**src/rtl/reg_arb_pkg.sv**
```systemverilog
`default_nettype none
// ============================================================================
// reg_arb_pkg : state encoding shared by the reg_load_arbiter slice
// Revision    : 1.0
// ============================================================================
package reg_arb_pkg;

  localparam int unsigned STATE_W = 3;

  typedef enum logic [STATE_W-1:0] {
    INIT  = 3'd0,
    IDLE  = 3'd1,
    LOAD  = 3'd2,
    ACK   = 3'd3,
    CLEAR = 3'd4
  } state_t;

endpackage
`default_nettype wire

```
**src/rtl/reg_load_arbiter_if.sv**
```systemverilog
`default_nettype none
// ============================================================================
// reg_load_arbiter_if : requester/register bundle for reg_load_arbiter
// Revision            : 1.0
// ============================================================================
interface reg_load_arbiter_if #(
  parameter int n   = 8,
  parameter int REQ = 4
);

  localparam int OW = (REQ > 1) ? $clog2(REQ) : 1;

  logic [REQ-1:0]   req_valid;
  logic [REQ*n-1:0] req_data;
  logic [REQ-1:0]   req_ready;
  logic             clr_req;
  logic             clr_ack;
  logic [n-1:0]     reg_q;
  logic [OW-1:0]    owner;
  logic             busy;

  // Requester side drives requests; the arbiter answers.
  modport master (
    output req_valid, req_data, clr_req,
    input  req_ready, clr_ack, reg_q, owner, busy
  );

  modport slave (
    input  req_valid, req_data, clr_req,
    output req_ready, clr_ack, reg_q, owner, busy
  );

endinterface
`default_nettype wire

```
**src/rtl/reg_odd.sv**
```systemverilog
`default_nettype none
// ============================================================================
// reg_odd  : n-bit loadable register, synchronous clear wins over load
// Revision : 1.0
// ============================================================================
module reg_odd #(
  parameter int n = 8
) (
  input  wire logic         clk,
  input  wire logic         ld,
  input  wire logic         clr,
  input  wire logic [n-1:0] data_in,
  output logic      [n-1:0] data_out
);

  logic [n-1:0] data_q;

  always_ff @(posedge clk) begin
    if (clr) begin
      data_q <= '0;
    end else if (ld) begin
      data_q <= data_in;
    end
  end

  assign data_out = data_q;

endmodule
`default_nettype wire

```
**src/rtl/reg_load_arbiter.sv**
```systemverilog
`default_nettype none
// ============================================================================
// reg_load_arbiter : round-robin grant/load/ack sequencer for one shared
//                    register, with a priority clear request
// Revision         : 1.0
// ============================================================================
module reg_load_arbiter
  import reg_arb_pkg::*;
#(
  parameter int n   = 8,
  parameter int REQ = 4
) (
  input  wire logic         clk,
  input  wire logic         rst_n,
  reg_load_arbiter_if.slave bus
);

  localparam int PTR_W = $clog2(REQ);

  state_t           state_q, state_d;
  logic [PTR_W-1:0] owner_q, owner_d;
  logic [PTR_W-1:0] rr_ptr_q, rr_ptr_d;
  logic [n-1:0]     data_q, data_d;

  logic             reg_ld;
  logic             reg_clr;
  logic [n-1:0]     reg_dout;
  logic [REQ-1:0]   ready;
  logic             clr_ack;
  logic             busy;

  // First valid requester at or after ptr, wrapping modulo REQ.
  function automatic logic [PTR_W-1:0] rr_pick(
    input logic [REQ-1:0]   valid,
    input logic [PTR_W-1:0] ptr
  );
    logic [PTR_W-1:0] idx;
    logic [PTR_W-1:0] pick;
    pick = ptr;
    for (int i = REQ - 1; i >= 0; i--) begin
      idx = ptr + PTR_W'(i);
      if (valid[idx]) begin
        pick = idx;
      end
    end
    return pick;
  endfunction

  always_ff @(posedge clk or negedge rst_n) begin
    if (!rst_n) begin
      state_q  <= INIT;
      owner_q  <= '0;
      rr_ptr_q <= '0;
      data_q   <= '0;
    end else begin
      state_q  <= state_d;
      owner_q  <= owner_d;
      rr_ptr_q <= rr_ptr_d;
      data_q   <= data_d;
    end
  end

  always_comb begin
    state_d  = state_q;
    owner_d  = owner_q;
    rr_ptr_d = rr_ptr_q;
    data_d   = data_q;
    reg_ld   = 1'b0;
    reg_clr  = 1'b0;
    ready    = '0;
    clr_ack  = 1'b0;
    busy     = 1'b1;

    case (state_q)
      INIT: begin
        reg_clr = 1'b1;
        state_d = IDLE;
      end
      IDLE: begin
        busy = 1'b0;
        if (bus.clr_req) begin
          state_d = CLEAR;
        end else if (|bus.req_valid) begin
          owner_d = rr_pick(bus.req_valid, rr_ptr_q);
          data_d  = bus.req_data[int'(owner_d) * n +: n];
          state_d = LOAD;
        end
      end
      LOAD: begin
        reg_ld  = 1'b1;
        state_d = ACK;
      end
      ACK: begin
        ready    = REQ'(1) << owner_q;
        rr_ptr_d = owner_q + PTR_W'(1);
        state_d  = IDLE;
      end
      CLEAR: begin
        reg_clr = 1'b1;
        clr_ack = 1'b1;
        state_d = IDLE;
      end
      default: begin
        state_d = INIT;
      end
    endcase
  end

  reg_odd #(.n(n)) u_reg (
    .clk      (clk),
    .ld       (reg_ld),
    .clr      (reg_clr),
    .data_in  (data_q),
    .data_out (reg_dout)
  );

  assign bus.reg_q     = reg_dout;
  assign bus.owner     = owner_q;
  assign bus.req_ready = ready;
  assign bus.clr_ack   = clr_ack;
  assign bus.busy      = busy;

endmodule
`default_nettype wire

```
**src/flat_wrapper.sv**
```systemverilog
// flat-port wrapper written by rule: the top's interface ports become plain ports
module reg_load_arbiter_flat import reg_arb_pkg::*;
#(
  parameter int n   = 8,
  parameter int REQ = 4
)
  (clk, rst_n, bus_req_valid, bus_req_data, bus_clr_req, bus_req_ready, bus_clr_ack, bus_reg_q, bus_owner, bus_busy);
  reg_load_arbiter_if #(.n(n), .REQ(REQ)) bus_i ();
  input  wire logic clk;
  input  wire logic rst_n;
  input wire logic [$bits(bus_i.req_valid)-1:0] bus_req_valid;
  input wire logic [$bits(bus_i.req_data)-1:0] bus_req_data;
  input wire logic [$bits(bus_i.clr_req)-1:0] bus_clr_req;
  output wire logic [$bits(bus_i.req_ready)-1:0] bus_req_ready;
  output wire logic [$bits(bus_i.clr_ack)-1:0] bus_clr_ack;
  output wire logic [$bits(bus_i.reg_q)-1:0] bus_reg_q;
  output wire logic [$bits(bus_i.owner)-1:0] bus_owner;
  output wire logic [$bits(bus_i.busy)-1:0] bus_busy;
  assign bus_i.req_valid = bus_req_valid;
  assign bus_i.req_data = bus_req_data;
  assign bus_i.clr_req = bus_clr_req;
  assign bus_req_ready = bus_i.req_ready;
  assign bus_clr_ack = bus_i.clr_ack;
  assign bus_reg_q = bus_i.reg_q;
  assign bus_owner = bus_i.owner;
  assign bus_busy = bus_i.busy;
  reg_load_arbiter #(.n(n), .REQ(REQ)) u_core (.clk(clk), .rst_n(rst_n), .bus(bus_i));
endmodule
```
**config.mk**
```make
export PLATFORM = ihp-sg13g2
export DESIGN_NAME = reg_load_arbiter_flat
export DESIGN_NICKNAME = d
export VERILOG_FILES = /design/src/rtl/reg_arb_pkg.sv /design/src/rtl/reg_load_arbiter_if.sv /design/src/rtl/reg_odd.sv /design/src/rtl/reg_load_arbiter.sv /design/src/flat_wrapper.sv
export SDC_FILE = /design/constraint.sdc
export NUM_CORES = 1
export LEC_CHECK = 0
export BUFFER_PORTS_ARGS = -buffer_cell sg13g2_buf_2
export CORE_UTILIZATION = 53
export CTS_CLUSTER_DIAMETER = 80
export DETAILED_ROUTE_END_ITERATION = 7
export PLACE_DENSITY = 0.94
export SLEW_MARGIN = 20
export SYNTH_ARGS = -nofsm -noshare
export SYNTH_HDL_FRONTEND = slang
export SYNTH_SLANG_ARGS = --single-unit
```
**constraint.sdc**
```tcl
create_clock -name clk -period 3.7 [get_ports clk]
set_input_delay 1.11 -clock clk [delete_from_list [all_inputs] [get_ports clk]]
set_output_delay 1.11 -clock clk [all_outputs]
set_load 0.02 [all_outputs]
```
---- After elaboration in Yosys (flattened, before gate mapping) ----
Cells that the tools add are included.
word-level totals
  ROM bits ................................ 0
  memories kept ........................... 0
  memory bits (writable) .................. 0
  latch bits .............................. 0
  word-level logic and storage cells ...... 49
  output and inout bits ................... 16
  input port bits ......................... 39
  bits in registers ....................... 23
cells by class
  div/mod/pow operators ................... 0
  eq/ne operators ......................... 5
  bitwise operators ....................... 1
  shifts and indexed selects .............. 2
  reduce and logical (&&, ||, !) cells .... 5
  order comparisons ....................... 4
  add/subtract/negate cells ............... 4
  multiply operators ...................... 0
  multiplexer cells ....................... 23
operators by type and width
  operator               count
  $shiftx A32 B6 Y8      1
  $mux W2                7
  $lt A2 B3 Y1 const B   4
  $pmux W3 S3            1
  $bmux W1 S2            4
  $mux W1                8
  $eq A3 B2 Y1 const B   2
  $mux W3                2
  $add A2 B1 Y2 const B  2
  $add A2 B2 Y2 const B  2
  $mux W4                1
  $reduce_or A4 Y1       1
  $shl A1 B2 Y4 const A  1
  $eq A3 B1 Y1 const B   1
  $eq A3 B3 Y1 const B   1
  $logic_not A3 Y1       1
  $ne A3 B2 Y1 const B   1
  $reduce_and A3 Y1      1
  $reduce_or A3 Y1       1
  $reduce_or A2 Y1       1
  $not A1 Y1             1

---- Longest topological paths before layout ----
Gate-level depths: netlist of the first run.
  depth in word-level cells ............... 11
  gate-level depth with buffers ........... 6
  gate-level depth less buffers ........... 5

---- Modules after synthesis ----
Synthesis of the first run repeated with hierarchy kept, for this count alone.
second synthesis, totals
  cell total of the unflattened synthesis .. 161
  area, all modules ....................... 2469.4 sq um
modules (own cells, without submodules)
  module            seq. area each (sq um)  area each (sq um)  cells each  instances
  reg_load_arbiter  734.8                   1843.4             127         1
  reg_odd           391.9                   626.0              34          1

---- Worst setup path before layout of the first run ----
OpenSTA, ideal clock, no wires.
  path kind ............................... input port to flip-flop
  start ................................... input bus_req_valid[0]
  end ..................................... register u_core.data_q[0]
  cell stages on the path ................. 6
  data required time ...................... 3.578 ns
  setup time .............................. 0.122 ns
  slack ................................... 1.714 ns
  arrival time ............................ 1.865 ns
  path through ............................ nor2b_2 -> a21o_1 -> o21ai_1 -> buf_8 -> mux4_1 -> mux2_1
on the way
  cells in the longest elaborated chain, start to end .. 10
  elaborated cells on any way between the ends .. 18
RTL lines
  what                           RTL line                RTL
  from (decl)                    flat_wrapper.sv:11      input wire logic [$bits(bus_i.req_valid)-1:0] bus_req_valid;
  $bmux W1 S2                    reg_load_arbiter.sv:42  if (valid[idx]) begin
  $mux W1 (implied by the code)  reg_load_arbiter.sv:42
  $mux W2 (4 in series)          reg_load_arbiter.sv:42
  $mux W2                        reg_load_arbiter.sv:83  end else if (|bus.req_valid) begin
  $mux W2                        reg_load_arbiter.sv:81  if (bus.clr_req) begin
  $mux W2                        reg_load_arbiter.sv:74  case (state_q)
  $shiftx A32 B6 Y8              reg_load_arbiter.sv:85  data_d = bus.req_data[int'(owner_d) * n +: n];
  to (signal assigned)           reg_load_arbiter.sv:59  data_q <= data_d;
  to (decl)                      reg_load_arbiter.sv:23  logic [n-1:0] data_q, data_d;
Parallel ways exist; a longest one is shown, timed or not. The select of a mux whose other input is x is not followed.
A chain may end at the register's enable or synchronous reset.

---- Final worst setup path of the first run ----
  start ................................... input bus_req_valid[0]
  end ..................................... register u_core.data_q[3]
Same word-level chain as after synthesis.

==> results of run 1 <==
cell families after synthesis:
logic type	Yosys count	synth area share [%]
and+or+nand+nor	28	11.2
AOI/OAI and AO/OA	23	10.8
DFF	23	50.7
buffers and inverters	20	6.12
muxes	16	20.2
xor gates and xnor gates	1	0.653
other	1	0.327
through the flow:
stage	hold WS, ns	cells	area (sq um)	util, %	power (W)
finish	0.314	179	2790	71.8	0.000996
global route	0.343	179	2790	71.8	0.00105
CTS	0.315	179	2790	71.8	0.000999
detailed placement	0.292	173	2740	70.5	0.000927
global placement	0.287	173	2740	70.5	0.000898
floorplan	0.290	119	2270	-	0.000813
worst register-to-register path: stages (launching register included):
cell and delay [ns]:
dfrbpq_1 0.26, nor3_1 0.07, a21o_1 0.11, o21ai_1 0.24, buf_1 0.34, mux4_1 0.31
mux2_1 0.12
power by group:
part	switching [W]	total (W)	internal [W]
clock	0.0000495	0.0000774	0.0000279
sequential	0.0000636	0.000564	0.000500
combinational	0.000168	0.000355	0.000187
total	0.000281	0.000996	0.000715
cell usage in the layout, fill, tap and decap left out:
cell type   n
mux4_1      8
o21ai_1     8
nor3_2      1
nor2b_2     1
a21oi_1     3
nand3_1     1
a221oi_1    1
a22oi_1     8
xnor2_1     1
a21o_1      3
nor3_1      5
buf_1       4
buf_2      59
tiehi       8
nor2b_1     2
nor4_1      1
nand2_1     6
nor2_1      4
mux2_1      8
or2_1       4
dfrbpq_1   23
nand2b_1    1
inv_1      17
and2_1      2
cell usage after synthesis, types with 3 or more instances:
cell / count / area [sq um]
dfrbpq_1: 23 / 1130
inv_1: 16 / 87.1
a22oi_1: 8 / 86.8
mux2_1: 8 / 145
mux4_1: 8 / 305
o21ai_1: 8 / 72.6
nand2_1: 6 / 43.5
nor3_1: 5 / 45.4
nor2_1: 4 / 29.0
or2_1: 4 / 36.3
a21o_1: 3 / 38.1
a21oi_1: 3 / 27.2
layer usage:
| layer | share of wire [%] | GRT usage [%] |
|---|---|---|
| Metal2 | 63 | 20.5 |
| Metal5 | 0 | 0 |
| Metal4 | 3.9 | 0 |
| Metal3 | 33 | 8.67 |
area by class of cell:
cell class | instances | area [sq um] | area share (%)
Timing Repair Buffer | 58 | 519 | 18.6
Multi-Input combinational cell | 68 | 953 | 34.1
Clock buffer | 5 | 45.4 | 1.62
Sequential cell | 23 | 1130 | 40.3
Clock inverter | 1 | 5.44 | 0.195
Inverter | 16 | 87.1 | 3.12
Tie cell | 8 | 58.1 | 2.08
final timing paths:
kind,startpoint,endpoint,slack [ns],depth (start not counted)
max,bus_req_valid[0],u_core.data_q[3],1.39,7
max in group asynchronous,rst_n,u_core.data_q[2],2.23,2
min,u_core.u_reg.data_out[5],u_core.u_reg.data_out[5],0.31,2
min reg2reg,u_core.u_reg.data_out[5],u_core.u_reg.data_out[5],0.31,2
max reg2reg,u_core.rr_ptr_q[1],u_core.data_q[3],2.15,6
min in group asynchronous,rst_n,u_core.data_q[0],1.17,1
sequential cells by signal, indices dropped and copies added (netlist names):
| name | cells |
|---|---|
| u_core.u_reg.data_out | 8 |
| u_core.state_q | 3 |
| u_core.rr_ptr_q | 2 |
| u_core.data_q | 8 |
| u_core.bus.owner | 2 |
==> impl_results.md, run 1 <==
* Starting density of the core at around 57%
* DR vias/cell at roughly 5.8
* DIE AREA at roughly 0.010 sq mm
* Wl on Metal2 at 3110 microns
* Port Buf Inserts at 54
* Initial drt markers at 99
* Final ANT Viol Nets at 0
* Clk slew on worst S/H paths at ~0.070 ns
* Io pins at 55
* Clock latency on the worst-skew pair at around 0.19 ns
* Clk sink count at 23
* Die Wd at 99.8 microns
* Final #Nets at 219
* Avg Cell Area, Syn at 19.8 sq um
* GRT overflow at 0
* Initial antenna violation count at 0
* Post-Synthesis Cells at 112
* Layout overhead on the synthesized area at 25.7%
* Crit end category: flip-flop
* Final Max Slew Viols at 0
* Worst hold path class: flip-flop to flip-flop
* Max cap viols at 0
* Pins over their fanout limit at 0
* Final Skew at 0.00659 ns
* Critical path required time at around 3.8 ns
* Metal4 wire length at ~190 microns
* Vias in the first global route at between 1000 and 1500
* Largest net degree at the start of global routing at 9
* Core ar. at 0.00389 sq mm
* Setup slack at placement at 1.20 ns
* Sequential-to-total area share from yosys stat at 50.7%
* Critical path peak fanout at 7
* WS Path Type: input port to flip-flop
* Worst-Margin Slew at 0.313 ns
* DR WL Metal3 at between 1500 and 2000 microns
* H-tree lvl count at 2
* RSZ-0062 raised after global routing: false
* # Post-CTS Setup Buffers at 0
* Power per cell area at 357 mW/mm^2
* CTS buffer count at 5
* Residual DRC at 0
* Filler cells at 172
* Max Freq at 0.433 GHz
* Slew HR at 87.5%
* Buffer and inverter count on the worst path at 2
* Die height at 99.8 microns
* TAP cells at 0
* HPWL after DPL at 4220 microns
* Routability cong. at 0.531
* Synth Cell Area at 0.00222 sq mm
* Clock buffer depth at 2
* Distinct cells, synth at 25
* Root buffer cell: buf_2
* CTS tree: done
* Critical path's slowest cell: buf_1
* Post-CTS Hold Fix Bufs at 0
* Worst setup SP type: input port
* Final worst setup slack at 1.39 ns
* # resized after CTS at 0
* # setup viols final at 0
* Worst path top cell family by delay: multiplexers
* N_diodes at 0
* Share of cells above drive strength 1 at 34.1%
* Final Hold Viols at 0
* CP peak stage delay at ~0.34 ns
* Leakage at 87.4 nW
* Routed wire per std cell at 27.6 microns
* WL final at 4940 microns
* Peak supply drop at roughly 1.3 mV
* CP cell instances: buf_2 -> nor2b_2 -> a21o_1 -> o21ai_1 -> buf_1 -> mux4_1 -> mux2_1
* Drt pass-1 iters at 4
* Cell Rows at 16
* Total track usage at about 6.9%
* Worst path arrival time at 2.39 ns
* Synth warnings at 1
* Fin crit period at 2.31 ns
* First-pass GRT wire length at 7320 microns
* Final period util at a little over three fifths
* Synthesized flop and latch total at 23
* Final setup TNS at 0 ns
* Main flop type after synthesis: dfrbpq_1
* Status: completed
* Routed vias at 1047
Note: power is estimated with default switching activity, not from simulation.
==> inputs of run 2 (changes only) <==
--- a/config.mk
+++ b/config.mk
@@ -6,10 +6,10 @@
 export NUM_CORES = 1
 export LEC_CHECK = 0
 export BUFFER_PORTS_ARGS = -buffer_cell sg13g2_buf_2
-export CORE_UTILIZATION = 53
+export CORE_UTILIZATION = 44
 export CTS_CLUSTER_DIAMETER = 80
 export DETAILED_ROUTE_END_ITERATION = 7
-export PLACE_DENSITY = 0.94
+export PLACE_DENSITY = 0.84
 export SLEW_MARGIN = 20
 export SYNTH_ARGS = -nofsm -noshare
 export SYNTH_HDL_FRONTEND = slang
==> constraint.sdc (replaced) <==
create_clock -name clk -period 2 [get_ports clk]
set_input_delay 0.6 -clock clk [delete_from_list [all_inputs] [get_ports clk]]
set_output_delay 0.6 -clock clk [all_outputs]
set_load 0.02 [all_outputs]
==> run 2 against run 1 <==
Against the previous run: combinational power grew 83%; final area grew 1.4%; routed wire length shrank 6.5%; worst hold slack lost 0.0080 ns; register-to-register slack lost 1.5 ns; critical path depth shrank 3; die area grew 13%; clock-buffer cell count is the same; via count shrank 2.5%; critical path type is now flip-flop to output port.
==> impl_results.md, run 2 (synthesis gave the netlist of run 1 again) <==
* Io pins at 55 (unchanged)
* Clock latency on the worst-skew pair at 0.19 ns (about the same)
* Wl on Metal2 at 2790 microns (-10%)
* Most common cell after layout, fill and taps aside: buf_2
* Worst-Margin Slew at 0.295 ns (-0.0177 ns)
* Port Buf Inserts at 54 (unchanged)
* Routed vias at 1021 (-2.5%)
* Post-CTS Hold Fix Bufs at 0 (unchanged)
* Initial antenna violation count at 0 (unchanged)
* Layout overhead on the synthesized area at 27.4%
* Total track usage at 5.74% (-1.2 points)
* WL final at 4620 microns (-6.5%)
* Pins over their fanout limit at 0 (unchanged)
* First-pass GRT wire length at 6990 microns (-4.5%)
* Post-route cell area at 0.00283 sq mm (+1.4%)
* CTS buffer count at 5 (unchanged)
* Clk sink count at 23 (unchanged)
* DR WL Metal3 at 1760 microns (+7.4%)
* Final Skew at 0.00474 ns (-0.00186 ns)
* H-tree lvl count at 2 (unchanged)
* Final Max Slew Viols at 0 (unchanged)
* Max Freq at 0.601 GHz
* Routability cong. at 0.588 (+11%)
* RSZ-0062 raised after global routing: false
* Metal4 wire length at 71 microns (-63%)
* Final worst setup slack at 0.337 ns (-1.05 ns)
* Final #Nets at 220 (+0.46%)
* Die Wd at 106 microns (+6.3%)
* Cell Rows at 18 (+2)
* Vias in the first global route at 1094 (+3.0%)
* Crit end category: output port
* WS Path Type: flip-flop to output port
* Core ar. at 0.00480 sq mm (+23%)
* # Post-CTS Setup Buffers at 0 (unchanged)
* Die height at 106 microns (+6.3%)
* Power per cell area at 661 mW/mm^2 (+86%)
* DR vias/cell at 5.67 (-3.0%)
* # resized after CTS at 0 (unchanged)
* Slew HR at 88.2% (+0.70 points)
* Peak supply drop at 4.35 mV (+230%)
* Fin crit period at 1.66 ns
* Post-layout util at 59.0% (-13 points)
* Largest net degree at the start of global routing at 9 (unchanged)
* Root buffer cell: buf_4
* Max cap viols at 0 (unchanged)
* Critical path required time at 1.40 ns (-2.39 ns)
* Final ANT Viol Nets at 0 (unchanged)
* CTS tree: done
* Final setup TNS at 0 ns (unchanged)
* Final period util at roughly 83%
* Status: completed
* Leakage at 141 nW (+62%)
* Critical path peak fanout at 8 (+1)
* Share of cells above drive strength 1 at 35.0% (+0.92 points)
* CP cell instances: nor2b_1 -> nand2_1 -> nor3_1 -> buf_2
* TAP cells at 0 (unchanged)
* Residual DRC at 0 (unchanged)
* Routed wire per std cell at 25.6 microns (-7.0%)
* Uppermost routed layer: Metal4
* GRT overflow at 0 (unchanged)
* HPWL after DPL at 4030 microns (-4.5%)
* CP peak stage delay at 0.24 ns (-0.10 ns)
* Initial drt markers at 50 (-49%)
* Starting density of the core at 46.3% (-11 points)
* # setup viols final at 0 (unchanged)
* N_diodes at 0 (unchanged)
* Worst setup SP type: flip-flop
* Final Hold Viols at 0 (unchanged)
* Worst hold path class: flip-flop to flip-flop
* Drt pass-1 iters at 4 (unchanged)
* Critical path's slowest cell: dfrbpq_1
* Design Power at 0.00187 W (+88%)
* Clk slew on worst S/H paths at 0.04 ns (-0.03 ns)
* Clock buffer depth at 2 (unchanged)
* Worst path arrival time at 1.06 ns (-1.33 ns)
* Setup slack at placement at 0.214 ns (-0.986 ns)
* Area post-placement at 0.00275 sq mm (+0.40%)
* DIE AREA at 0.0113 sq mm (+13%)
* Commonest cells after routing, fill and taps aside: 56 x buf_2, 23 x dfrbpq_1, 17 x inv_1
[run 2: cell count changes in the layout (fill, tap and decap cells not counted), sizes merged]
cell and delta:
buf +1
[run 2: metal layers]
metal   GRT usage (%)  vias to the layer above
Metal1              -                      553
Metal2           16.2                      452
Metal5              0                        -
Metal3           7.85                       16
Metal4              0                        0
[run 2: final timing paths]
kind,start,to,slack (ns),cells past startpoint
setup / recovery,u_core.state_q[0],bus_req_ready[2],0.34,4
setup reg to reg,u_core.rr_ptr_q[1],u_core.data_q[4],0.67,6
max in group asynchronous,rst_n,u_core.data_q[4],0.92,3
hold reg to reg,u_core.u_reg.data_out[4],u_core.u_reg.data_out[4],0.31,2
min in group asynchronous,rst_n,u_core.rr_ptr_q[0],0.61,1
hold / removal,u_core.u_reg.data_out[4],u_core.u_reg.data_out[4],0.31,2
[run 2: final cells by class]
cell class / instances / area (sq um)
Timing Repair Buffer: 59 / 530
Tie cell: 8 / 58.1
Inverter: 16 / 87.1
Clock inverter: 1 / 5.44
Fill cell: 252 / 1970
Multi-Input combinational cell: 68 / 953
Clock buffer: 5 / 72.6
Sequential cell: 23 / 1130
[run 2: critical path, delay by kind of cell, from the launching register on]
family / cells / cell delay, ns
flops: 1 / 0.24
simple gates: 3 / 0.49
buf+inv: 1 / 0.14
[run 2: metrics by stage]
| step | cells | hold slack [ns] |
|---|---|---|
| after floorplan | 119 | 0.290 |
| final | 180 | 0.306 |
| after global routing | 180 | 0.326 |
| after detailed placement | 174 | 0.295 |
| after global placement | 174 | 0.288 |
| after CTS | 180 | 0.308 |
[run 2: power breakdown]
group | switching [W] | internal [W]
clock network | 0.0000916 | 0.0000935
registers | 0.000110 | 0.000929
logic | 0.000301 | 0.000348
==> inputs of run 3 (changes only) <==
--- a/config.mk
+++ b/config.mk
@@ -6,10 +6,10 @@
 export NUM_CORES = 1
 export LEC_CHECK = 0
 export BUFFER_PORTS_ARGS = -buffer_cell sg13g2_buf_2
-export CORE_UTILIZATION = 44
+export CORE_UTILIZATION = 49
 export CTS_CLUSTER_DIAMETER = 80
 export DETAILED_ROUTE_END_ITERATION = 7
-export PLACE_DENSITY = 0.84
+export PLACE_DENSITY = 0.89
 export SLEW_MARGIN = 20
 export SYNTH_ARGS = -nofsm -noshare
 export SYNTH_HDL_FRONTEND = slang
==> constraint.sdc (replaced) <==
create_clock -name clk -period 1.7 [get_ports clk]
set_input_delay 0.51 -clock clk [delete_from_list [all_inputs] [get_ports clk]]
set_output_delay 0.51 -clock clk [all_outputs]
set_load 0.02 [all_outputs]
==> run 3 against run 2 <==
Against the previous run: via count shrank 1.2%; critical path type unchanged; critical endpoint is now bus_req_ready[3]; sequential power is 17% higher; non-clock buffer count grew 1; die area down 6.9%; register-to-register slack worse by 0.27 ns; worst hold slack improved by 0.0054 ns; global-route usage rose by 1.0 points.
==> impl_results.md, run 3 (synthesis gave the netlist of run 1 again) <==
* Worst R2R Path Depth at 6 (unchanged)
* Crit end category: output port
* Critical path peak fanout at 8 (unchanged)
* Worst-Margin Slew at 0.254 ns (-0.0411 ns)
* DR vias/cell at 5.57 (-1.7%)
* Final #Nets at 221 (+0.45%)
* Routed wire per std cell at 26.3 microns (+2.5%)
* Buffer and inverter count on the worst path at 1 (unchanged)
* WS Path Type: flip-flop to output port
* Vias in the first global route at 1089 (-0.46%)
* CP peak stage delay at 0.26 ns (+0.02 ns)
* Drt pass-1 iters at 4 (unchanged)
* FF+latch area at 0.00113 sq mm (unchanged)
* # setup viols final at 0 (unchanged)
* Worst flop-to-flop path endpoint: u_core.data_q[3]
* RSZ-0062 raised after global routing: false
* Routed vias at 1009 (-1.2%)
* Post-CTS Hold Fix Bufs at 0 (unchanged)
* HP Start: u_core.u_reg.data_out[4]
* Final Hold Viols at 0 (unchanged)
* Worst path top cell family by delay: simple AND/OR/NAND/NOR gates
* Port Buf Inserts at 54 (unchanged)
* Total track usage at 6.73% (+1.0 points)
* Most common cell after layout, fill and taps aside: buf_2
* Root buffer cell: buf_2
* Hold EP: u_core.u_reg.data_out[4]
* Routability cong. at 0.588 (-0.12%)
* TAP cells at 0 (unchanged)
* Pins over their fanout limit at 0 (unchanged)
* Die Wd at 102 microns (-3.5%)
* Status: completed
* Final ANT Viol Nets at 0 (unchanged)
* Fin crit period at 1.55 ns
* H-tree lvl count at 2 (unchanged)
* First-pass GRT wire length at 7530 microns (+7.7%)
* Cell Rows at 17 (-1)
* Starting density of the core at 51.8% (+5.5 points)
* N_diodes at 0 (unchanged)
* Die height at 102 microns (-3.5%)
* GRT overflow at 0 (unchanged)
* Residual DRC at 0 (unchanged)
* Final Skew at 0.0117 ns (+0.00700 ns)
* Clock buffer depth at 2 (unchanged)
* HPWL after DPL at 4050 microns (+0.53%)
* DIE AREA at 0.0105 sq mm (-6.9%)
* Worst path arrival time at 1.04 ns (-0.02 ns)
* Area post-placement at 0.00276 sq mm (+0.26%)
* Initial antenna violation count at 0 (unchanged)
* CP cell instances: nor2b_1 -> nand2_2 -> nor3_1 -> buf_2
* Clk slew on worst S/H paths at 0.06 ns (+0.02 ns)
* Post-route cell area at 0.00282 sq mm (-0.58%)
* Slew HR at 89.9% (+1.6 points)
* Filler cells at 207 (-18%)
* CTS tree: done
* Core ar. at 0.00429 sq mm (-11%)
* Share of cells above drive strength 1 at 35.4% (+0.36 points)
* Critical path required time at 1.19 ns (-0.21 ns)
* Largest net degree at the start of global routing at 9 (unchanged)
* Clk sink count at 23 (unchanged)
* Reg2Reg Setup Slack at 0.40 ns (-0.27 ns)
* Worst setup SP type: flip-flop
* Leakage at 110 nW (-22%)
* WL final at 4760 microns (+3.1%)
* Max cap viols at 0 (unchanged)
* Hold path cells at 2 (unchanged)
* Io pins at 55 (unchanged)
* CTS buffer count at 5 (unchanged)
* Initial drt markers at 51 (+2.0%)
* Layout overhead on the synthesized area at 26.7%
* Worst hold path class: flip-flop to flip-flop
* Max Freq at ~0.64 GHz
* Clock latency on the worst-skew pair at 0.20 ns (about the same)
* Critical path's slowest cell: dfrbpq_1
* Commonest cells after routing, fill and taps aside: 61 x buf_2, 23 x dfrbpq_1, 17 x inv_1
* Final period util at 91.3%
* Final Max Slew Viols at 0 (unchanged)
* Peak supply drop at 4.35 mV (-0.14%)
* Power per cell area at 769 mW/mm^2 (+16%)
* Reg-to-reg critical path startpoint: u_core.rr_ptr_q[1]
* Area of the multi-input gates at 956 sq um (+0.38%)
* Final setup TNS at 0 ns (unchanged)
-- run 3: worst max path at each step --
stage	start	end	slack (ns)	cells after the start
finish	u_core.state_q[0]	bus_req_ready[3]	0.15	4
global route	u_core.state_q[0]	bus_req_ready[2]	0.01	4
CTS	u_core.state_q[0]	bus_req_ready[2]	0.08	4
detailed placement	bus_req_valid[2]	u_core.data_q[3]	0.05	7
global placement	bus_req_valid[0]	u_core.data_q[7]	0.12	7
floorplan	bus_req_valid[0]	u_core.data_q[0]	0.31	6
-- run 3: metal layers --
metal / vias up / part of all wire, % / wire [microns] / global-route usage (%)
Metal5: - / 0 / 0 / 0
Metal3: 20 / 37 / 1740 / 8.60
Metal4: 0 / 1.3 / 61 / 0
Metal2: 439 / 62 / 2960 / 19.9
Metal1: 550 / - / - / -
-- run 3: final cells by class --
type | instances | area share, %
clock inverters | 1 | 0.193
multi-input cells | 68 | 34.0
clock buffers | 5 | 1.61
repair buffers | 60 | 19.1
flip-flops and latches | 23 | 40.0
tie cells | 8 | 2.06
inverters | 16 | 3.09
-- run 3: report_power, final --
part           internal [W]  switching [W]
Clock             0.0000606       0.000105
Sequential          0.00109       0.000132
Combinational      0.000414       0.000363
Total               0.00156       0.000601
-- run 3: through the flow --
step                      hold slack, ns  setup slack, ns  std cells  util [%]  power, W
after floorplan                    0.290            0.314        119         -   0.00177
after global placement             0.286            0.118        175      64.4   0.00196
after detailed placement           0.295           0.0514        175      64.4   0.00201
final                              0.311            0.148        181      65.7   0.00216
after CTS                          0.314           0.0778        181      65.6   0.00217
after global routing               0.340           0.0125        181      65.7   0.00229
-- run 3: worst register-to-register path: stages (launching register included) --
cell      delay (ns)
dfrbpq_1        0.28
nor3_1          0.07
a21o_1          0.11
o21ai_1         0.13
buf_2           0.22
mux4_1          0.28
mux2_1          0.12
-- run 3: timing repair --
item	CTS	global route
resized for setup	0	1
hold endpoints to repair	0	0
setup buffers	0	0
setup endpoints to repair	0	4
